This run uses the IHP SG13G2 PDK with a modified .lib file. The gates' delay, capacitance and power values were changed, so the results differ from those of the original IHP SG13G2. The other PDK files (.lef, .gds, wire RC) are unchanged.

**src/rtl/result_collector_pkg.sv**
```systemverilog
// rtl/result_collector_pkg.sv - shared state encoding and default sizing for the result collector
package result_collector_pkg;

    localparam int DEF_BITWIDTH   = 16;
    localparam int DEF_LATENCY    = 5;
    localparam int DEF_FIFO_DEPTH = 4;

    typedef enum logic [1:0] {
        ST_IDLE    = 2'd0,
        ST_SKIP    = 2'd1,
        ST_COLLECT = 2'd2,
        ST_DRAIN   = 2'd3
    } state_t;

endpackage

```
**src/rtl/sync_fifo.sv**
```systemverilog
// rtl/sync_fifo.sv - single-clock FIFO with first-word-fall-through head and zeroed idle output
module sync_fifo #(
    parameter int WIDTH = 16,
    parameter int DEPTH = 4
) (
    input  logic             clk,
    input  logic             rst,
    input  logic             push,
    input  logic [WIDTH-1:0] data_in,
    input  logic             pop,
    output logic [WIDTH-1:0] data_out,
    output logic             full,
    output logic             empty
);

    localparam int AW = $clog2(DEPTH);

    logic [WIDTH-1:0] r_mem [DEPTH];
    logic [AW:0]      r_wr_ptr;
    logic [AW:0]      r_rd_ptr;
    logic             w_do_push;
    logic             w_do_pop;

    // Extra pointer MSB distinguishes full from empty when the indices match.
    assign empty     = (r_wr_ptr == r_rd_ptr);
    assign full      = (r_wr_ptr[AW-1:0] == r_rd_ptr[AW-1:0]) && (r_wr_ptr[AW] != r_rd_ptr[AW]);
    assign w_do_pop  = pop & ~empty;
    assign w_do_push = push & (~full | w_do_pop);
    assign data_out  = empty ? '0 : r_mem[r_rd_ptr[AW-1:0]];

    always_ff @(posedge clk or posedge rst) begin
        if (rst) begin
            r_wr_ptr <= '0;
            r_rd_ptr <= '0;
        end else begin
            if (w_do_push) r_wr_ptr <= r_wr_ptr + 1'b1;
            if (w_do_pop)  r_rd_ptr <= r_rd_ptr + 1'b1;
        end
    end

    always_ff @(posedge clk) begin
        if (w_do_push) r_mem[r_wr_ptr[AW-1:0]] <= data_in;
    end

endmodule

```
**src/rtl/result_collector.sv**
```systemverilog
// rtl/result_collector.sv - deserialises a pipelined serial result stream into words queued for a consumer
module result_collector
    import result_collector_pkg::*;
#(
    parameter int BITWIDTH   = DEF_BITWIDTH,
    parameter int LATENCY    = DEF_LATENCY,
    parameter int FIFO_DEPTH = DEF_FIFO_DEPTH
) (
    input  logic                clk,
    input  logic                reset,
    input  logic                start,
    input  logic [7:0]          num_words,
    input  logic                result_in,
    output logic [BITWIDTH-1:0] out_data,
    output logic                out_valid,
    input  logic                out_ready,
    output logic                busy,
    output logic                done,
    output logic                overflow
);

    localparam int BCW = $clog2(BITWIDTH);
    localparam int SCW = $clog2(LATENCY + 1);
    localparam logic [BCW-1:0] BIT_LAST  = BCW'(BITWIDTH - 1);
    localparam logic [SCW-1:0] SKIP_LAST = SCW'(LATENCY - 1);

    state_t              r_state;
    state_t              w_next;
    logic [SCW-1:0]      r_skip_cnt;
    logic [BCW-1:0]      r_bit_cnt;
    logic [7:0]          r_word_cnt;
    logic [7:0]          r_num_words;
    logic [BITWIDTH-2:0] r_shift;
    logic                r_done;
    logic                r_overflow;

    logic                w_start_go;
    logic                w_done_set;
    logic                w_push;
    logic                w_pop;
    logic                w_full;
    logic                w_empty;
    logic                w_drop;
    logic [BITWIDTH-1:0] w_word;

    // Newest sample enters at the MSB so the first sample ends up in bit 0.
    assign w_word    = {result_in, r_shift};
    assign out_valid = ~w_empty;
    assign w_pop     = out_valid & out_ready;
    assign w_drop    = w_push & w_full & ~w_pop;
    assign busy      = (r_state != ST_IDLE);
    assign done      = r_done;
    assign overflow  = r_overflow;

    always_ff @(posedge clk or posedge reset) begin
        if (reset) r_state <= ST_IDLE;
        else       r_state <= w_next;
    end

    always_comb begin
        w_next     = r_state;
        w_start_go = 1'b0;
        w_done_set = 1'b0;
        w_push     = 1'b0;
        case (r_state)
            ST_IDLE: begin
                if (start) begin
                    if (num_words != 8'd0) begin
                        w_start_go = 1'b1;
                        w_next     = ST_SKIP;
                    end else begin
                        w_done_set = 1'b1;
                    end
                end
            end
            ST_SKIP: begin
                if (r_skip_cnt == SKIP_LAST) w_next = ST_COLLECT;
            end
            ST_COLLECT: begin
                if (r_bit_cnt == BIT_LAST) begin
                    w_push = 1'b1;
                    if (r_word_cnt + 8'd1 == r_num_words) w_next = ST_DRAIN;
                end
            end
            ST_DRAIN: begin
                if (w_empty) begin
                    w_done_set = 1'b1;
                    w_next     = ST_IDLE;
                end
            end
            default: w_next = ST_IDLE;
        endcase
    end

    always_ff @(posedge clk or posedge reset) begin
        if (reset) begin
            r_skip_cnt  <= '0;
            r_bit_cnt   <= '0;
            r_word_cnt  <= '0;
            r_num_words <= '0;
            r_shift     <= '0;
            r_done      <= 1'b0;
            r_overflow  <= 1'b0;
        end else begin
            r_done <= w_done_set;
            if (w_start_go) begin
                r_skip_cnt  <= '0;
                r_bit_cnt   <= '0;
                r_word_cnt  <= '0;
                r_shift     <= '0;
                r_num_words <= num_words;
                r_overflow  <= 1'b0;
            end else begin
                if (w_drop) r_overflow <= 1'b1;
                if (r_state == ST_SKIP) r_skip_cnt <= r_skip_cnt + 1'b1;
                if (r_state == ST_COLLECT) begin
                    r_shift <= w_word[BITWIDTH-1:1];
                    if (w_push) begin
                        r_bit_cnt  <= '0;
                        r_word_cnt <= r_word_cnt + 8'd1;
                    end else begin
                        r_bit_cnt  <= r_bit_cnt + 1'b1;
                    end
                end
            end
        end
    end

    sync_fifo #(
        .WIDTH (BITWIDTH),
        .DEPTH (FIFO_DEPTH)
    ) u_fifo (
        .clk      (clk),
        .rst      (reset),
        .push     (w_push),
        .data_in  (w_word),
        .pop      (w_pop),
        .data_out (out_data),
        .full     (w_full),
        .empty    (w_empty)
    );

endmodule
```
**config.mk**
```make
export PLATFORM = ihp-sg13g2
export DESIGN_NAME = result_collector
export DESIGN_NICKNAME = d
export VERILOG_FILES = /design/src/rtl/result_collector_pkg.sv /design/src/rtl/sync_fifo.sv /design/src/rtl/result_collector.sv
export SDC_FILE = /design/constraint.sdc
export NUM_CORES = 1
export LEC_CHECK = 0
export BUFFER_PORTS_ARGS = -buffer_cell sg13g2_buf_2
export CAP_MARGIN = 15
export CELL_PAD_IN_SITES_DETAIL_PLACEMENT = 0
export CELL_PAD_IN_SITES_GLOBAL_PLACEMENT = 1
export CORE_MARGIN = 30
export CORE_UTILIZATION = 46
export DETAILED_ROUTE_END_ITERATION = 10
export HOLD_SLACK_MARGIN = 0.02
export LIB_FILES = /design/modified/sg13g2_stdcell_typ_1p20V_25C.lib
export MAX_ROUTING_LAYER = Metal4
export PLACE_DENSITY_LB_ADDON = 0.1
export SYNTH_ARGS = -nofsm -noshare
export SYNTH_HDL_FRONTEND = slang
export SYNTH_SLANG_ARGS = --single-unit
```
**constraint.sdc**
```tcl
create_clock -name clk -period 0.8 [get_ports clk]
set_input_delay 0.08 -clock clk [delete_from_list [all_inputs] [get_ports clk]]
set_output_delay 0.08 -clock clk [all_outputs]
set_load 0.005 [all_outputs]
```
**ihp-sg13g2_excerpts/config.mk**
```make
# From ihp-sg13g2/config.mk (excerpt)
# A value set with ?= is a default, which the design's own settings replace.
export DONT_USE_CELLS += \
sg13g2_lgcp_1 \
sg13g2_sighold \
sg13g2_slgcp_1 \
sg13g2_dfrbp_2
export MIN_ROUTING_LAYER    ?= Metal2
export MAX_ROUTING_LAYER    ?= Metal5
```
**ihp-sg13g2_excerpts/tech.lef**
```lef
# From ihp-sg13g2/lef/sg13g2_tech.lef (excerpt)
LAYER Metal1
  TYPE ROUTING ;
  DIRECTION HORIZONTAL ;
  PITCH 0.42 ;
  WIDTH 0.16 ;
END Metal1
LAYER Metal2
  TYPE ROUTING ;
  DIRECTION VERTICAL ;
  PITCH 0.48 ;
  WIDTH 0.20 ;
END Metal2
LAYER Metal3
  TYPE ROUTING ;
  DIRECTION HORIZONTAL ;
  PITCH 0.42 ;
  WIDTH 0.20 ;
END Metal3
LAYER Metal4
  TYPE ROUTING ;
  DIRECTION VERTICAL ;
  PITCH 0.48 ;
  WIDTH 0.20 ;
END Metal4
LAYER Metal5
  TYPE ROUTING ;
  DIRECTION HORIZONTAL ;
  PITCH 0.42 ;
  WIDTH 0.20 ;
END Metal5
# From ihp-sg13g2/lef/sg13g2_stdcell.lef (excerpt)
SITE CoreSite
  CLASS CORE ;
  SIZE 0.48 BY 3.78 ;
END CoreSite
```
**ihp-sg13g2_excerpts/setRC.tcl**
```tcl
# From ihp-sg13g2/setRC.tcl (excerpt)
# Resistance in kohm and capacitance in pF, per um of wire. Final timing uses extracted values instead.
set_layer_rc -layer Metal2 -resistance 2.53519E-03 -capacitance 1.69121E-04
set_layer_rc -layer Metal3 -resistance 1.54329E-03 -capacitance 1.82832E-04
set_layer_rc -layer Metal4 -resistance 6.31424E-04 -capacitance 1.66454E-04
set_layer_rc -layer Metal5 -resistance 6.84051E-04 -capacitance 8.57431E-05
set_wire_rc -signal -resistance 2.07259E-03 -capacitance 1.73072E-04
set_wire_rc -clock -resistance 2.48603E-03 -capacitance 1.44812E-04
```
**ihp-sg13g2_excerpts/modified/cells.lib**
```liberty
/* modified .lib (not the original values) */
/* Excerpt of the modified library that the flow read. It holds, for a selection of cell families,
   the type with the most total area after synthesis (run 1). Some cells of the worst setup path
   after layout (run 1) are included. Delay tables are given for some arcs of that path, cut to the
   rows and columns near its slews and loads. Where several tables fit an arc's edges, the slowest
   sets its delay; tables that set no delay on this path are left out. Further tables are examples,
   with their first few index points only. Everything else is left out. */
/* /design/modified/sg13g2_stdcell_typ_1p20V_25C.lib (modified) */
library (sg13g2_stdcell_typ_1p20V_25C) {
  delay_model : table_lookup;
  capacitive_load_unit (1,pf);
  leakage_power_unit : "1pW";
  time_unit : "1ns";
  voltage_unit : "1V";
  nom_voltage : 1.2;
  power_lut_template (POWER_7x7ds1) {
    variable_1 : input_transition_time;
    variable_2 : total_output_net_capacitance;
  }
  lu_table_template (TIMING_DELAY_7x7ds1) {
    variable_1 : input_net_transition;
    variable_2 : total_output_net_capacitance;
  }
  power_lut_template (passive_POWER_7x1ds1) {
    variable_1 : input_transition_time;
  }
  cell (sg13g2_a21oi_1) {
    area : 9.072;
    cell_leakage_power : 48.0803;
    pin (Y) {
      direction : "output";
      function : "!((A1*A2)+B1)";
      timing () {
        related_pin : "A1";
        timing_sense : negative_unate;
        timing_type : combinational;
        cell_rise (TIMING_DELAY_7x7ds1) {
          index_1 ("0.0186, 0.0966, 0.174");
          index_2 ("0.001, 0.0234");
          values ( \
            "0.0295534, 0.112583", \
            "0.0457681, 0.133032", \
            "0.0546441, 0.150225" \
          );
        }
      }
    }
    pin (A1) {
      direction : "input";
      capacitance : 0.00232072;
      rise_capacitance : 0.00229916;
      fall_capacitance : 0.00234228;
    }
    pin (A2) {
      direction : "input";
      capacitance : 0.00234811;
      rise_capacitance : 0.00238378;
      fall_capacitance : 0.00231243;
    }
    pin (B1) {
      direction : "input";
      capacitance : 0.00221628;
      rise_capacitance : 0.00227058;
      fall_capacitance : 0.002162;
    }
  }
  cell (sg13g2_and2_1) {
    area : 9.072;
    cell_leakage_power : 61.9245;
    pin (X) {
      direction : "output";
      function : "(A*B)";
      timing () {
        related_pin : "A";
        timing_sense : positive_unate;
        timing_type : combinational;
        cell_rise (TIMING_DELAY_7x7ds1) {
          index_1 ("0.0186, 0.0966");
          index_2 ("0.001, 0.0234");
          values ( \
            "0.0417674, 0.0851017", \
            "0.0620469, 0.105994" \
          );
        }
      }
    }
    pin (A) {
      direction : "input";
      capacitance : 0.00233916;
      rise_capacitance : 0.00234082;
      fall_capacitance : 0.00233748;
    }
    pin (B) {
      direction : "input";
      capacitance : 0.00233323;
      rise_capacitance : 0.00238234;
      fall_capacitance : 0.00228412;
    }
  }
  cell (sg13g2_buf_2) {
    area : 9.072;
    pin (X) {
      direction : "output";
      function : "A";
      timing () {
        related_pin : "A";
        timing_sense : positive_unate;
        timing_type : combinational;
        cell_fall (TIMING_DELAY_7x7ds1) {
          index_1 ("0.0186, 0.0966");
          index_2 ("0.001, 0.0468");
          values ( \
            "0.0421229, 0.0845719", \
            "0.0671568, 0.110503" \
          );
        }
      }
    }
    pin (A) {
      direction : "input";
      capacitance : 0.00251449;
      rise_capacitance : 0.00255648;
      fall_capacitance : 0.0024725;
    }
  }
  cell (sg13g2_buf_8) {
    area : 23.5872;
    cell_leakage_power : 277.076;
    pin (X) {
      direction : "output";
      function : "A";
    }
    pin (A) {
      direction : "input";
      capacitance : 0.00822315;
      rise_capacitance : 0.0083605;
      fall_capacitance : 0.00808581;
    }
  }
  cell (sg13g2_dfrbpq_1) {
    area : 48.9888;
    cell_leakage_power : 439.044;
    pin (Q) {
      direction : "output";
      function : "IQ";
      timing () {
        related_pin : "CLK";
        timing_sense : non_unate;
        timing_type : rising_edge;
        cell_rise (TIMING_DELAY_7x7ds1) {
          index_1 ("0.0186, 0.0966, 0.174");
          index_2 ("0.001, 0.0234, 0.039");
          values ( \
            "0.0844085, 0.11964, 0.143031", \
            "0.104697, 0.140239, 0.163692", \
            "0.118558, 0.154035, 0.177482" \
          );
        }
      }
    }
    pin (CLK) {
      direction : "input";
      capacitance : 0.00207726;
      rise_capacitance : 0.00222701;
      fall_capacitance : 0.00190255;
      internal_power () {
        rise_power (passive_POWER_7x1ds1) {
          index_1 ("0.0186, 0.0966");
          values ( \
            "0.00994212, 0.00959445" \
          );
        }
      }
    }
    pin (D) {
      direction : "input";
      capacitance : 0.00106471;
      rise_capacitance : 0.00105715;
      fall_capacitance : 0.00107229;
    }
    pin (RESET_B) {
      direction : "input";
      capacitance : 0.00381499;
      rise_capacitance : 0.00382244;
      fall_capacitance : 0.00380879;
    }
    ff (IQ,IQN) {
      clear : "RESET_B'";
      clocked_on : "CLK";
      next_state : "D";
    }
  }
  cell (sg13g2_inv_1) {
    area : 5.4432;
    cell_leakage_power : 34.6518;
    pin (Y) {
      direction : "output";
      function : "!(A)";
      timing () {
        related_pin : "A";
        timing_sense : negative_unate;
        timing_type : combinational;
        cell_rise (TIMING_DELAY_7x7ds1) {
          index_1 ("0.0186, 0.0966, 0.174");
          index_2 ("0.001, 0.0234");
          values ( \
            "0.01748, 0.0721624", \
            "0.0338584, 0.108272", \
            "0.0420404, 0.136876" \
          );
        }
      }
    }
    pin (A) {
      direction : "input";
      capacitance : 0.00229396;
      rise_capacitance : 0.00233536;
      fall_capacitance : 0.00225257;
    }
  }
  cell (sg13g2_mux2_1) {
    area : 18.144;
    cell_leakage_power : 125.633;
    pin (X) {
      direction : "output";
      function : "(!S*A0)+(S*A1)";
      timing () {
        related_pin : "S";
        timing_sense : negative_unate;
        timing_type : combinational;
        when : "(A0 * !A1)";
        cell_fall (TIMING_DELAY_7x7ds1) {
          index_1 ("0.0966, 0.174");
          index_2 ("0.001, 0.0234");
          values ( \
            "0.108355, 0.149938", \
            "0.121758, 0.163266" \
          );
        }
      }
      internal_power () {
        related_pin : "S";
        rise_power (POWER_7x7ds1) {
          index_1 ("0.0186, 0.0966, 0.174");
          index_2 ("0.001, 0.0234, 0.039");
          values ( \
            "0.00689835, 0.0071876, 0.0072085", \
            "0.00682893, 0.00710351, 0.0071479", \
            "0.00680521, 0.00702599, 0.00707281" \
          );
        }
      }
    }
    pin (A0) {
      direction : "input";
      capacitance : 0.00272494;
      rise_capacitance : 0.00276655;
      fall_capacitance : 0.00268332;
    }
    pin (A1) {
      direction : "input";
      capacitance : 0.00282692;
      rise_capacitance : 0.00286836;
      fall_capacitance : 0.00278547;
    }
    pin (S) {
      direction : "input";
      capacitance : 0.0049493;
      rise_capacitance : 0.00499466;
      fall_capacitance : 0.00490395;
    }
  }
  cell (sg13g2_nand2_1) {
    area : 7.2576;
    cell_leakage_power : 52.8096;
    pin (Y) {
      direction : "output";
      function : "!(A*B)";
      internal_power () {
        related_pin : "B";
        rise_power (POWER_7x7ds1) {
          index_1 ("0.0186, 0.0966, 0.174");
          index_2 ("0.001, 0.0234");
          values ( \
            "0.00216751, 0.00233145", \
            "0.001998, 0.00218019", \
            "0.00212727, 0.00211166" \
          );
        }
      }
    }
    pin (A) {
      direction : "input";
      capacitance : 0.00271277;
      rise_capacitance : 0.00275198;
      fall_capacitance : 0.00267357;
    }
    pin (B) {
      direction : "input";
      capacitance : 0.00279943;
      rise_capacitance : 0.00291027;
      fall_capacitance : 0.00268859;
    }
  }
  cell (sg13g2_nand3_1) {
    area : 9.072;
    pin (Y) {
      direction : "output";
      function : "!(A*B*C)";
      timing () {
        related_pin : "C";
        timing_sense : negative_unate;
        timing_type : combinational;
        cell_rise (TIMING_DELAY_7x7ds1) {
          index_1 ("0.0186, 0.0966, 0.174");
          index_2 ("0.001, 0.0234");
          values ( \
            "0.0222845, 0.0680848", \
            "0.0438451, 0.0991103", \
            "0.0562886, 0.124391" \
          );
        }
      }
    }
    pin (A) {
      direction : "input";
      capacitance : 0.00270698;
      rise_capacitance : 0.0027408;
      fall_capacitance : 0.00267317;
    }
    pin (B) {
      direction : "input";
      capacitance : 0.00282892;
      rise_capacitance : 0.00292802;
      fall_capacitance : 0.00272983;
    }
    pin (C) {
      direction : "input";
      capacitance : 0.00280042;
      rise_capacitance : 0.00291423;
      fall_capacitance : 0.0026866;
    }
  }
  cell (sg13g2_nor2_1) {
    area : 7.2576;
    cell_leakage_power : 34.8279;
    pin (Y) {
      direction : "output";
      function : "!(A+B)";
    }
    pin (A) {
      direction : "input";
      capacitance : 0.00240214;
      rise_capacitance : 0.00237962;
      fall_capacitance : 0.00242465;
    }
    pin (B) {
      direction : "input";
      capacitance : 0.00230606;
      rise_capacitance : 0.00236429;
      fall_capacitance : 0.00224782;
    }
  }
  cell (sg13g2_nor2_2) {
    area : 10.8864;
    pin (Y) {
      direction : "output";
      function : "!(A+B)";
      timing () {
        related_pin : "B";
        timing_sense : negative_unate;
        timing_type : combinational;
        cell_fall (TIMING_DELAY_7x7ds1) {
          index_1 ("0.0966, 0.174");
          index_2 ("0.001, 0.0234");
          values ( \
            "0.019703, 0.0443954", \
            "0.0247767, 0.0575606" \
          );
        }
      }
    }
    pin (A) {
      direction : "input";
      capacitance : 0.00458462;
      rise_capacitance : 0.0045485;
      fall_capacitance : 0.00462074;
    }
    pin (B) {
      direction : "input";
      capacitance : 0.00442741;
      rise_capacitance : 0.00454338;
      fall_capacitance : 0.00431143;
    }
  }
  cell (sg13g2_o21ai_1) {
    area : 9.072;
    cell_leakage_power : 54.4552;
    pin (Y) {
      direction : "output";
      function : "!((A1+A2)*B1)";
      timing () {
        related_pin : "A1";
        timing_sense : negative_unate;
        timing_type : combinational;
        cell_rise (TIMING_DELAY_7x7ds1) {
          index_1 ("0.0186, 0.0966, 0.174");
          index_2 ("0.001, 0.0234, 0.039");
          values ( \
            "0.0621626, 0.207973, 0.307815", \
            "0.0886739, 0.23811, 0.338215", \
            "0.105912, 0.263901, 0.364373" \
          );
        }
      }
    }
    pin (A1) {
      direction : "input";
      capacitance : 0.00225894;
      rise_capacitance : 0.002321;
      fall_capacitance : 0.00219688;
    }
    pin (A2) {
      direction : "input";
      capacitance : 0.0022382;
      rise_capacitance : 0.00236345;
      fall_capacitance : 0.00211295;
    }
    pin (B1) {
      direction : "input";
      capacitance : 0.00215045;
      rise_capacitance : 0.00221075;
      fall_capacitance : 0.00209016;
    }
  }
  cell (sg13g2_or2_1) {
    area : 9.072;
    cell_leakage_power : 80.4265;
    pin (X) {
      direction : "output";
      function : "(A+B)";
      timing () {
        related_pin : "A";
        timing_sense : positive_unate;
        timing_type : combinational;
        cell_rise (TIMING_DELAY_7x7ds1) {
          index_1 ("0.0186, 0.0966");
          index_2 ("0.001, 0.0234");
          values ( \
            "0.030438, 0.0660641", \
            "0.0505064, 0.0864151" \
          );
        }
      }
    }
    pin (A) {
      direction : "input";
      capacitance : 0.00246875;
      rise_capacitance : 0.0024593;
      fall_capacitance : 0.00247819;
    }
    pin (B) {
      direction : "input";
      capacitance : 0.00229712;
      rise_capacitance : 0.00234896;
      fall_capacitance : 0.00224527;
    }
  }
  cell (sg13g2_tiehi) {
    area : 7.2576;
    cell_leakage_power : 27.8717;
    pin (L_HI) {
      direction : "output";
      function : "1";
    }
  }
  cell (sg13g2_xnor2_1) {
    area : 14.5152;
    cell_leakage_power : 132.442;
    pin (Y) {
      direction : "output";
      function : "!(A^B)";
      timing () {
        related_pin : "A";
        timing_sense : non_unate;
        timing_type : combinational;
        cell_rise (TIMING_DELAY_7x7ds1) {
          index_1 ("0.0186, 0.0966, 0.174");
          index_2 ("0.001, 0.0234, 0.039");
          values ( \
            "0.028286, 0.0969358, 0.1437", \
            "0.0426077, 0.113663, 0.160617", \
            "0.0515045, 0.128111, 0.17547" \
          );
        }
      }
    }
    pin (A) {
      direction : "input";
      capacitance : 0.00489096;
      rise_capacitance : 0.00491983;
      fall_capacitance : 0.00486208;
    }
    pin (B) {
      direction : "input";
      capacitance : 0.00442683;
      rise_capacitance : 0.00444536;
      fall_capacitance : 0.0044083;
    }
  }
}
```
(results with the modified .lib)
## After elaboration in Yosys (flattened, before gate mapping)

Memories as Yosys holds them, arrays and structs flattened.
Index checks and enable logic that the tools add are counted.

- Word-level logic and storage cells: 81
- RAM bits: 64
- Bits of input ports: 13
- Memories kept: 1
- Register bits after elaboration: 48

Memories:

| name | words | bits a word | rd ports | clocked after memory_dff | write ports | RTL line | source |
|---|---|---|---|---|---|---|---|
| u_fifo.r_mem | 4 | 16 | 1 | 0 | 1 | sync_fifo.sv:18 | `logic [WIDTH-1:0] r_mem [DEPTH];` |

- Muxes and demuxes: 31
- Eq/ne operators: 15
- Add/subtract/negate cells: 5
- Bitwise logic cells: 9
- Reduce and logical (&&, ||, !) cells: 10

Operators by type and width:

| operator | count |
|---|---|
| $mux 15 | 2 |
| $mux 8 | 3 |
| $mux 16 | 1 |
| $mux 1 | 12 |
| $mux 2 | 6 |
| $mux 4 | 3 |
| $ne 2x2->1 const B | 5 |
| $reduce_bool 2->1 | 5 |
| $add 3x1->3 const B | 3 |
| $add 8x1->8 const B | 1 |
| $eq 8x8->1 | 1 |
| $pmux 2 s4 | 1 |
| $reduce_bool 8->1 | 1 |
| $mux 3 | 2 |
| $reduce_and 6->1 | 1 |
| $and 1x1->1 | 5 |
| $add 4x1->4 const B | 1 |
| $eq 2x2->1 const B | 2 |
| $eq 4x4->1 const B | 1 |
| $eq 3x3->1 | 1 |
| $eq 3x3->1 const B | 1 |
| $not 1->1 | 3 |
| $eq 2x1->1 const B | 1 |
| $eq 2x2->1 | 1 |
| 7 further kinds | 7 |

## Longest topological paths before layout

Gate-level depths: netlist (run 1).

- Depth after elaboration: 8
- Mapped depth: 11
- Gate-level depth less buffers: 6

## Hierarchy

A second synthesis (run 1) with hierarchy kept.

- Cells, all modules: 427
- Area, all modules: 9,721.5 um^2

By module, submodules not included:

| module | seq. area each (um^2) | area an instance (um^2) | cells each | times used |
|---|---|---|---|---|
| sync_fifo | 3,429.2 | 5,940.3 | 207 | 1 |
| result_collector | 2,057.5 | 3,781.2 | 220 | 1 |

## Worst setup path after synthesis (run 1)

OpenSTA, ideal clock, no wires.

- Path type: reg2reg
- Start point: register r_state[0]
- End point: memory u_fifo.r_mem[2][10]
- Data required time: 0.737 ns
- Setup slack: 0.075 ns
- Arrival: 0.662 ns
- Library setup time: 0.063 ns
- Clock period less this slack: 0.725 ns
- Buffers on the path: 5
- Stages on the path, launching flop included: 11
- Cell sequence: dfrbpq_1 -> buf_8 -> nand2b_1 -> buf_4 -> or2_1 -> buf_4 -> nor3_1 -> and2_1 -> buf_8 -> buf_8 -> mux2_1

- Longest elaborated chain between the ends: 5

Ends and longest elaborated chain:

| element | RTL line | source |
|---|---|---|
| start: declaration | result_collector.sv:27 | `state_t r_state;` |
| start signal: assignment | result_collector.sv:57 | `else r_state <= w_next;` |
| $eq 2x2->1 | result_collector.sv:65 | `case (r_state)` |
| $mux 1 | result_collector.sv:65 |  |
| $and 1x1->1 | sync_fifo.sv:28 | `assign w_do_push = push & (~full \| w_do_pop);` |
| $mux 1 | sync_fifo.sv:42 | `if (w_do_push) r_mem[r_wr_ptr[AW-1:0]] <= data_in;` |
| $mux 1 (not written as such) | sync_fifo.sv:42 |  |
| end: declaration | sync_fifo.sv:18 |  |

Every way passes these cells.

## Worst setup path in the final report (run 1)

- Start point: input port out_ready
- End point: memory u_fifo.r_mem[3][10]

- Longest elaborated chain between the ends: 6

Ends and longest elaborated chain:

| element | RTL line | source |
|---|---|---|
| start: declaration | result_collector.sv:16 | `input logic out_ready,` |
| $and 1x1->1 | result_collector.sv:49 | `assign w_pop = out_valid & out_ready;` |
| $and 1x1->1 | sync_fifo.sv:27 | `assign w_do_pop = pop & ~empty;` |
| $or 1x1->1 | sync_fifo.sv:28 |  |
| $and 1x1->1 | sync_fifo.sv:28 |  |
| $mux 1 | sync_fifo.sv:42 |  |
| $mux 1 (not written as such) | sync_fifo.sv:42 |  |

Every way passes these cells.

## Cells and area after synthesis (run 1), for the excerpt's cell types

Instances and area:

| library cell | count | area (um^2) |
|---|---|---|
| dfrbpq_1 | 112 | 5,486.7 |
| mux2_1 | 75 | 1,360.8 |
| nand2_1 | 46 | 333.8 |
| o21ai_1 | 33 | 299.4 |
| buf_8 | 12 | 283.0 |
| and2_1 | 21 | 190.5 |
| xnor2_1 | 12 | 174.2 |
| nor2_1 | 18 | 130.6 |
| nand3_1 | 6 | 54.4 |
| a21oi_1 | 5 | 45.4 |
| buf_2 | 5 | 45.4 |
| inv_1 | 6 | 32.7 |
| nor2_2 | 2 | 21.8 |
| or2_1 | 2 | 18.1 |
| tiehi | 1 | 7.3 |
| other types (18) | 80 | 1,324.4 |
| all cells | 436 | 9,808.5 |

## Worst setup path after layout (run 1), arc by arc

Loads are pin plus wire capacitance. Wire resistance can move a delay away from a plain table lookup.

- Path type: in2reg
- Input arrival: 0.0800 ns

Arc by arc:

| library cell | arc | edge in and out | input wire delay (ns) | input transition (ns) | load (pF) | arc delay (ns) |
|---|---|---|---|---|---|---|
| dlygate4sd3_1 | A -> X | fall -> fall | 0.0000 | 0.0001 | 0.0031 | 0.2456 |
| buf_2 | A -> X | fall -> fall | 0.0000 | 0.0256 | 0.0203 | 0.0621 |
| nor4_1 | A -> Y | fall -> rise | 0.0004 | 0.0297 | 0.0145 | 0.1429 |
| nor2_2 | B -> Y | rise -> fall | 0.0002 | 0.1480 | 0.0128 | 0.0389 |
| nand3_1 | C -> Y | fall -> rise | 0.0000 | 0.0261 | 0.0213 | 0.0666 |
| buf_1 | A -> X | rise -> rise | 0.0003 | 0.0733 | 0.0470 | 0.1410 |
| mux2_1 | S -> X | rise -> fall | 0.0002 | 0.1353 | 0.0018 | 0.1165 |

- Arrival: 0.8947 ns
- Data required time: 0.9283 ns
- Setup slack: 0.0336 ns

(results with the modified .lib)
==> results.yml, run 1 <==
detailed_routing:
  vias: 3390
  wl_metal2_um: 8450
  drt_first_pass_iters: 4
  wl_per_cell_um: 27.2
  avgViaCountPerCell: 5.89
  routed-wl-metal4_um: 134
  drtIter0Drc: 165
  drc: 0
  antenna_left: 0
  dr_wl_metal3_um: 7110
  wirelength_um: 15700
place:
  hpwlAfterDp_um: 11700
  place.gp.congestion: 0.615
  port_buffers: 32
  post-place-ws_ps: 47.0
power_and_ir_drop:
  switchingPower_uw: 3830
  power_frac_clock_pct: 23.9
  p_per_area_mw_per_mm2: 1460
  p_leak_uw: 0.337
  ir_worst_vdd_mv: 13.3
  switching_share_pct: 22.6
  seq_power_share_pct: 53.9
  combPwrFrac_pct: 22.2
  p_int_uw: 13100
  power.total_uw: 16900
clocking:
  clk_latency_ps: 190
  cts_tree: "built"
  clkSinkCount: 112
  h-tree-depth: 4
  clk_path_buf_depth: 2
  cts_root_buf: "buf_8"
  path_clk_slew_ps: 20
  cts_inserted_buffers: 17
setup_path:
  regToRegEndpoint: "u_fifo.r_mem[3][10]$_DFFE_PP_"
  reg2regPathDepth: 6
  crit_arrival_ps: 890
  cp_max_fo: 5
  crit_path_start_kind: "input port"
  rrSetupSlack_ps: 50
  crit_type: "in -> reg"
  end_kind: "flip-flop"
  cp.required_ps: 930
  r2r_start: "u_fifo.r_rd_ptr[0]$_DFFE_PP0P_"
sta:
  drv_fanout: 1
  slew_headroom_pct: 93.3
  grt_setup_unrepaired: "true"
  finalCritPeriodShare_pct: 95.8
  finalCriticalPeriod_ps: 766
  setup_slack_ps: 33.6
  hold_viol_final: 0
  finalClockSkew_ps: 5.63
  setup_violations: 0
  tightest_slew_ps: 169
  fmax_ghz: 1.30
  drv_slew: 0
hold_path:
  hold_path_class: "in -> async"
global_route:
  gr-total-overflow: 0
  grt_max_degree: 17
  antenna_found_initial: 0
  grt_pass1_wl_um: 24500
  grt_pass1_vias: 3662
  track_usage_pct: 7.04
synth:
  synth_area_leaders: "dfrbpq_1 (56%), mux2_1 (14%), mux4_1 (6.2%), nand2_1 (3.4%), o21ai_1 (3.1%)"
  netlist_instances: 436
  synth_largest_area_cell: "dfrbpq_1"
  synth.top_cell.area_share_pct: 55.9
  synthFlopType: "dfrbpq_1"
  synth_area_mm2: 0.00981
  yosys.cell_types.count: 33
  yosysWarnings: 1
  syn_area_per_cell_um2: 22.5
  synth-seq-cells: 112
  yosysSeqAreaShare_pct: 55.9
floorplan:
  die_h_um: 206
  initial_utilization_pct: 47.0
  tapCellCount: 0
  ioPinCount: 33
  rows: 38
  dieArea_mm2: 0.0424
  die_w_um: 206
  coreArea_mm2: 0.0209
final_layout:
  nets: 591
  fillers: 1086
  final_cell_mix: "dfrbpq_1 (111), mux2_1 (75), tiehi (64), nand2_1 (44), buf_2 (40)"
  drive_above_1_share_pct: 13.2
  antennaDiodeCount: 0
  final_common_cell: "dfrbpq_1"
  syn_to_final_growth_pct: 17.9
job:
  max_cap_viol_count: 0
outcome:
  status: "complete, but fails checks"
  violations: "max-fanout violations"
[final cells by class]
| class | instances | area [µm²] | area share, % |
|---|---|---|---|
| Clock buffer | 17 | 749 | 6.48 |
| Timing Repair Buffer | 93 | 1010 | 8.77 |
| Tie cell | 64 | 464 | 4.02 |
| Sequential cell | 112 | 5490 | 47.5 |
| Inverter | 6 | 32.7 | 0.282 |
| Multi-Input combinational cell | 284 | 3820 | 33.0 |
[power by group through the flow]
stage          Sequential [µW]  Combinational, µW  Clock (µW)
6_report                  9130               3760        4040
5_1_grt                   9290               4180        4310
4_1_cts                   9160               3770        4150
3_5_place_dp              9180               3650           0
3_3_place_gp              9170               3610           0
2_1_floorplan             8850               2590           0
[state kept, by name, indices dropped and copies added, names as in the netlist]
name             cells
u_fifo.r_wr_ptr      3
r_skip_cnt           3
u_fifo.r_rd_ptr      3
done                 1
r_word_cnt           8
r_bit_cnt            4
r_shift             15
r_num_words          8
u_fifo.r_mem        64
r_state              2
overflow             1
[kinds of logic (layout without fill, tap and decap cells)]
logic type / after synthesis / after routing / synth area share [%]
AO/OA/AOI/OAI: 43 / 43 / 4.12
XOR/XNOR: 23 / 23 / 3.40
buffers and inverters: 39 / 116 / 5.16
other: 1 / 64 / 0.0740
AND/OR/NAND/NOR: 127 / 127 / 11.2
multiplexers: 91 / 91 / 20.1
flip-flops: 112 / 112 / 55.9
[metrics by stage]
stage | util (%) | setup TNS, ps | hold slack (ps) | instances | cell area (µm²)
2_1_floorplan | - | 0 | 134 | 499 | 10300
3_3_place_gp | 50.5 | 0 | 141 | 546 | 10600
3_5_place_dp | 50.5 | 0 | 142 | 546 | 10600
4_1_cts | 55.2 | 0 | 130 | 574 | 11500
5_1_grt | 55.4 | -13.6 | 133 | 576 | 11600
6_report | 55.4 | 0 | 135 | 576 | 11600
[worst max path at each step]
stage / start / endpoint / slack [ps] / cells after the start
2_1_floorplan: r_state[0]$_DFFE_PP0P_ / u_fifo.r_mem[2][10]$_DFFE_PP_ / 70 / 10
3_3_place_gp: u_fifo.r_rd_ptr[0]$_DFFE_PP0P_ / u_fifo.r_mem[3][9]$_DFFE_PP_ / 60 / 6
3_5_place_dp: u_fifo.r_rd_ptr[0]$_DFFE_PP0P_ / u_fifo.r_mem[3][14]$_DFFE_PP_ / 50 / 6
4_1_cts: u_fifo.r_rd_ptr[1]$_DFFE_PP0P_ / out_data[11] / 0.04 / 5
5_1_grt: num_words[5] / r_word_cnt[7]$_DFFE_PP0P_ / -7 / 8
6_report: out_ready / u_fifo.r_mem[3][10]$_DFFE_PP_ / 30 / 7
[cells in the mapped netlist, types with 5 or more instances]
cell and instances:
inv_1 6, nand2b_1 7, o21ai_1 33, buf_1 12, buf_8 12, buf_2 5
xor2_1 11, a21oi_1 5, mux2_1 75, xnor2_1 12, and2_1 21, dfrbpq_1 112
nand3_1 6, nor2_1 18, mux4_1 16, nand2_1 46
[timing repair]
item / CTS / global route
gates cloned: 0 / 0
hold buffers: 11 / 0
resized for setup: 11 / 6
endpoints found under the setup margin: 16 / 25
setup buffers: 0 / 2
hold endpoints to repair: 12 / 0
[per-layer routing]
| metal | part of all wire [%] | track usage [%] | vias up |
|---|---|---|---|
| Metal4 | 0.85 | 0 | 0 |
| Metal1 | - | - | 1834 |
| Metal5 | 0 | - | - |
| Metal2 | 54 | 12.3 | 1529 |
| Metal3 | 45 | 8.41 | 27 |
[critical path: stages]
cell and delay, ps:
dlygate4sd3_1 250, buf_2 60, nor4_1 140, nor2_2 40
nand3_1 70, buf_1 140, mux2_1 120
Note: power is estimated with default switching activity, not from simulation.
==> run 2, diff against run 1 <==
--- a/config.mk
+++ b/config.mk
@@ -9,7 +9,7 @@
 export CAP_MARGIN = 15
 export CELL_PAD_IN_SITES_DETAIL_PLACEMENT = 0
 export CELL_PAD_IN_SITES_GLOBAL_PLACEMENT = 1
-export CORE_MARGIN = 30
+export CORE_MARGIN = 20
 export CORE_UTILIZATION = 46
 export DETAILED_ROUTE_END_ITERATION = 10
 export HOLD_SLACK_MARGIN = 0.02
(results with the modified .lib)
==> results.yml, run 2 (synthesized netlist as in run 1, its figures left out) <==
power_and_ir_drop:
  p_per_area_mw_per_mm2: 1470
  p_leak_uw: 0.319
  power.total_uw: 17200
  ir_worst_vdd_mv: 36.5
setup_path:
  crit_arrival_ps: 670
  cp_max_fo: 8
  regToRegEndpoint: "u_fifo.r_mem[0][10]$_DFFE_PP_"
  crit_path_start_kind: "flip-flop"
  rrSetupSlack_ps: 80
  slowest_stage: "mux4_1"
  slowest_delay_ps: 150
  end_kind: "primary output"
  crit_type: "reg -> out"
  cp.required_ps: 720
  r2r_start: "r_bit_cnt[0]$_DFFE_PP0P_"
  crit_chain: "buf_4, buf_16, mux4_1, and2_1, buf_2"
  reg2regPathDepth: 6
sta:
  drv_slew: 0
  hold_viol_final: 0
  whs_ps: 61.2
  finalClockSkew_ps: 17.8
  drv_fanout: 1
  setup_slack_ps: 49.0
  tightest_slew_ps: 174
  slew_headroom_pct: 93.1
  final.setup.tns_ps: 0
  grt_setup_unrepaired: "true"
  finalCritPeriodShare_pct: 93.9
  setup_violations: 0
  finalCriticalPeriod_ps: 751
  fmax_ghz: 1.33
place:
  hpwlAfterDp_um: 11600
  post-place-ws_ps: 14.6
  port_buffers: 32
  place.gp.congestion: 0.607
global_route:
  grt_max_degree: 17
  gr-total-overflow: 0
  track_usage_pct: 8.79
  grt_pass1_wl_um: 24500
  antenna_found_initial: 0
  grt_pass1_vias: 3657
detailed_routing:
  drtIter0Drc: 202
  routed-wl-metal4_um: 258
  drt_first_pass_iters: 4
  wirelength_um: 15600
  wl_per_cell_um: 26.9
  avgViaCountPerCell: 5.82
  antenna_left: 0
  vias: 3362
  wl_metal2_um: 8490
  drc: 0
  dr_wl_metal3_um: 6810
floorplan:
  tapCellCount: 0
  coreArea_mm2: 0.0203
  initial_utilization_pct: 48.2
  dieArea_mm2: 0.0346
  die_h_um: 186
  die_w_um: 186
  ioPinCount: 33
  rows: 37
final_layout:
  drive_above_1_share_pct: 13.8
  final_common_cell: "dfrbpq_1"
  syn_to_final_growth_pct: 19.0
  nets: 593
  fin_util_pct: 57.4
  antennaDiodeCount: 0
  final_cell_mix: "dfrbpq_1 (109), mux2_1 (75), tiehi (64), nand2_1 (44), buf_2 (38)"
  largest_reg_flops: 64
outcome:
  status: "complete, but fails checks"
  violations: "max-fanout violations"
clocking:
  path_clk_slew_ps: 20
  cts_root_buf: "buf_8"
  cts_inserted_buffers: 17
  cts_tree: "built"
  clk_path_buf_depth: 2
  clk_latency_ps: 200
  h-tree-depth: 4
  clkSinkCount: 112
hold_path:
  hold_path_class: "in -> async"
job:
  max_cap_viol_count: 0
run 2: cell types whose count changed in the layout (fill, tap and decap cells not counted), sizes merged:
cell / change
buf: +2
run 2: metal layers:
| layer | GRT usage (%) | up-vias | share of wire, % |
|---|---|---|---|
| Metal2 | 16.1 | 1492 | 55 |
| Metal4 | 0 | 0 | 1.7 |
| Metal3 | 9.94 | 28 | 44 |
| Metal1 | - | 1842 | - |
| Metal5 | - | - | 0 |
run 2: through the flow:
step	std cells	cell area [µm²]
after floorplan	499	10300
after global placement	545	10500
after detailed placement	545	10500
after CTS	572	11500
after global routing	578	11700
final	578	11700
run 2: area by class of cell:
class | instances | area [µm²]
Fill cell | 1036 | 8670
Multi-Input combinational cell | 284 | 3820
Clock buffer | 17 | 749
Timing Repair Buffer | 95 | 1120
Tie cell | 64 | 464
Sequential cell | 112 | 5490
Inverter | 6 | 32.7
run 2: worst max path at each step:
| stage | endpoint | slack [ps] | from | cells after the start |
|---|---|---|---|---|
| floorplan | u_fifo.r_mem[2][10]$_DFFE_PP_ | 70 | r_state[0]$_DFFE_PP0P_ | 10 |
| global placement | r_shift[7]$_DFFE_PP0P_ | 30 | num_words[6] | 7 |
| detailed placement | r_shift[14]$_DFFE_PP0P_ | 10 | num_words[6] | 7 |
| CTS | out_data[13] | 0.6 | u_fifo.r_wr_ptr[1]$_DFFE_PP0P_ | 6 |
| global route | out_data[13] | -7 | u_fifo.r_rd_ptr[1]$_DFFE_PP0P_ | 6 |
| finish | out_data[11] | 50 | u_fifo.r_rd_ptr[0]$_DFFE_PP0P_ | 5 |
run 2: worst max-delay path: cells and delay by family, from the launching register on:
| kind | cells | cell delay [ps] |
|---|---|---|
| buffers and inverters | 3 | 190 |
| flip-flops | 1 | 100 |
| multiplexers | 1 | 150 |
| AND/OR/NAND/NOR | 1 | 50 |
run 2: power breakdown:
group	switching, µW	internal [µW]
logic	1770	2270
clock network	1330	2700
registers	751	8390
total	3850	13400
run 2: what timing repair did:
item,CTS,global route
hold buffers,10,1
gates resized for setup,14,18
setup endpoints to repair,16,24
setup buffers,0,5
pin swaps,0,2
hold endpoints to repair,11,4
==> run 3, diff against run 2 <==
--- a/config.mk
+++ b/config.mk
@@ -9,8 +9,7 @@
 export CAP_MARGIN = 15
 export CELL_PAD_IN_SITES_DETAIL_PLACEMENT = 0
 export CELL_PAD_IN_SITES_GLOBAL_PLACEMENT = 1
-export CORE_MARGIN = 20
-export CORE_UTILIZATION = 46
+export CORE_UTILIZATION = 55
 export DETAILED_ROUTE_END_ITERATION = 10
 export HOLD_SLACK_MARGIN = 0.02
 export LIB_FILES = /design/modified/sg13g2_stdcell_typ_1p20V_25C.lib
==> constraint.sdc (replaced) <==
create_clock -name clk -period 0.9 [get_ports clk]
set_input_delay 0.09 -clock clk [delete_from_list [all_inputs] [get_ports clk]]
set_output_delay 0.09 -clock clk [all_outputs]
set_load 0.005 [all_outputs]
(results with the modified .lib)
==> results.yml, run 3 (synthesized netlist as in run 1, its figures left out) <==
detailed_routing:
  wl_per_cell_um: 25.6
  avgViaCountPerCell: 5.88
  vias: 3330
  drt_first_pass_iters: 4
  wirelength_um: 14500
  drc: 0
  antenna_left: 0
  drtIter0Drc: 114
place:
  hpwlAfterDp_um: 10900
  placed_area_mm2: 0.0104
  post-place-ws_ps: 115
  place.gp.congestion: 0.617
  port_buffers: 32
sta:
  tightest_slew_ps: 169
  final.setup.tns_ps: 0
  grt_setup_unrepaired: "false"
  slew_headroom_pct: 93.2
  finalCritPeriodShare_pct: 93.6
  setup_violations: 0
  drv_slew: 0
  drv_fanout: 1
  finalCriticalPeriod_ps: 842
  hold_viol_final: 0
  setup_slack_ps: 57.8
  fmax_ghz: 1.19
  finalClockSkew_ps: 2.83
setup_path:
  rrSetupSlack_ps: 120
  reg2regPathDepth: 6
  cp-startpoint: "u_fifo.r_rd_ptr[0]$_DFFE_PP0P_"
  crit_arrival_ps: 750
  end_kind: "primary output"
  regToRegEndpoint: "u_fifo.r_mem[0][1]$_DFFE_PP_"
  crit_type: "reg -> out"
  r2r_start: "r_bit_cnt[1]$_DFFE_PP0P_"
  cp.required_ps: 810
  crit_path_start_kind: "flip-flop"
  cp_max_fo: 7
final_layout:
  antennaDiodeCount: 0
  largest_reg_flops: 64
  nets: 581
  stdcell_area_mm2: 0.0110
  drive_above_1_share_pct: 11.8
  final_cell_mix: "dfrbpq_1 (112), mux2_1 (75), tiehi (64), nand2_1 (45), buf_2 (40)"
  syn_to_final_growth_pct: 12.6
  fin_util_pct: 64.6
  final_common_cell: "dfrbpq_1"
global_route:
  grt_pass1_wl_um: 23500
  grt_pass1_vias: 3706
  antenna_found_initial: 0
  grt_max_degree: 17
  track_usage_pct: 10.1
  gr-total-overflow: 0
outcome:
  violations: "max-fanout violations"
  status: "complete, but fails checks"
hold_path:
  hold_path_class: "in -> async"
clocking:
  clk_path_buf_depth: 2
  cts_root_buf: "buf_4"
  clkSinkCount: 112
  path_clk_slew_ps: 20
  h-tree-depth: 4
  clk_latency_ps: 220
  cts_tree: "built"
  cts_inserted_buffers: 17
floorplan:
  tapCellCount: 0
  die_w_um: 169
  dieArea_mm2: 0.0284
  ioPinCount: 33
  initial_utilization_pct: 57.4
  die_h_um: 169
  rows: 34
  coreArea_mm2: 0.0171
job:
  max_cap_viol_count: 0
power_and_ir_drop:
  p_leak_uw: 0.235
  ir_worst_vdd_mv: 11.2
  power.total_uw: 13500
  p_per_area_mw_per_mm2: 1220
-- run 3: how the worst max path moves through the flow --
stage                                          endpoint  depth (start not counted)  slack (ps)
after floorplan           u_fifo.r_mem[2][10]$_DFFE_PP_                         10         170
after global placement        r_word_cnt[2]$_DFFE_PP0P_                          7         140
after detailed placement  u_fifo.r_mem[1][12]$_DFFE_PP_                          7         110
after CTS                                   out_data[4]                          6          20
after global routing                        out_data[4]                          4           2
final                                       out_data[4]                          4          60
-- run 3: final cells by class --
| cell class | instances | area (µm²) |
|---|---|---|
| repair buffers | 83 | 855 |
| tie cells | 64 | 464 |
| inverters | 6 | 32.7 |
| clock buffers | 17 | 392 |
| flip-flops and latches | 112 | 5490 |
| multi-input cells | 284 | 3810 |
| fillers | 806 | 6050 |
-- run 3: where the power goes --
part | internal, µW | switching, µW
Combinational | 1700 | 1460
Sequential | 7440 | 692
Clock | 1210 | 992
Total | 10300 | 3140
-- run 3: what timing repair did --
item	in CTS	in global routing
pin swaps	0	0
cloned	0	0
endpoints found under the hold margin	17	0
hold buffers	11	0
endpoints found under the setup margin	16	16
resized for setup	4	3
setup buffers	0	1
-- run 3: worst max-delay path: stages, from the launching register on --
cell,delay (ps)
dfrbpq_1,120
buf_2,140
mux4_1,170
and2_1,50
buf_2,50
-- run 3: metrics by stage --
step | hold WS (ps) | std cells
after global routing | 105 | 566
after CTS | 119 | 565
after global placement | 142 | 537
after floorplan | 134 | 499
final | 117 | 566
after detailed placement | 144 | 537
-- run 3: routing by layer --
metal	part of all wire (%)	routed length (µm)	vias up	track usage (%)
Metal1	-	-	1821	-
Metal2	55	7910	1485	18.2
Metal3	44	6440	24	11.5
Metal4	0.85	123	0	0
Metal5	0	0	-	-
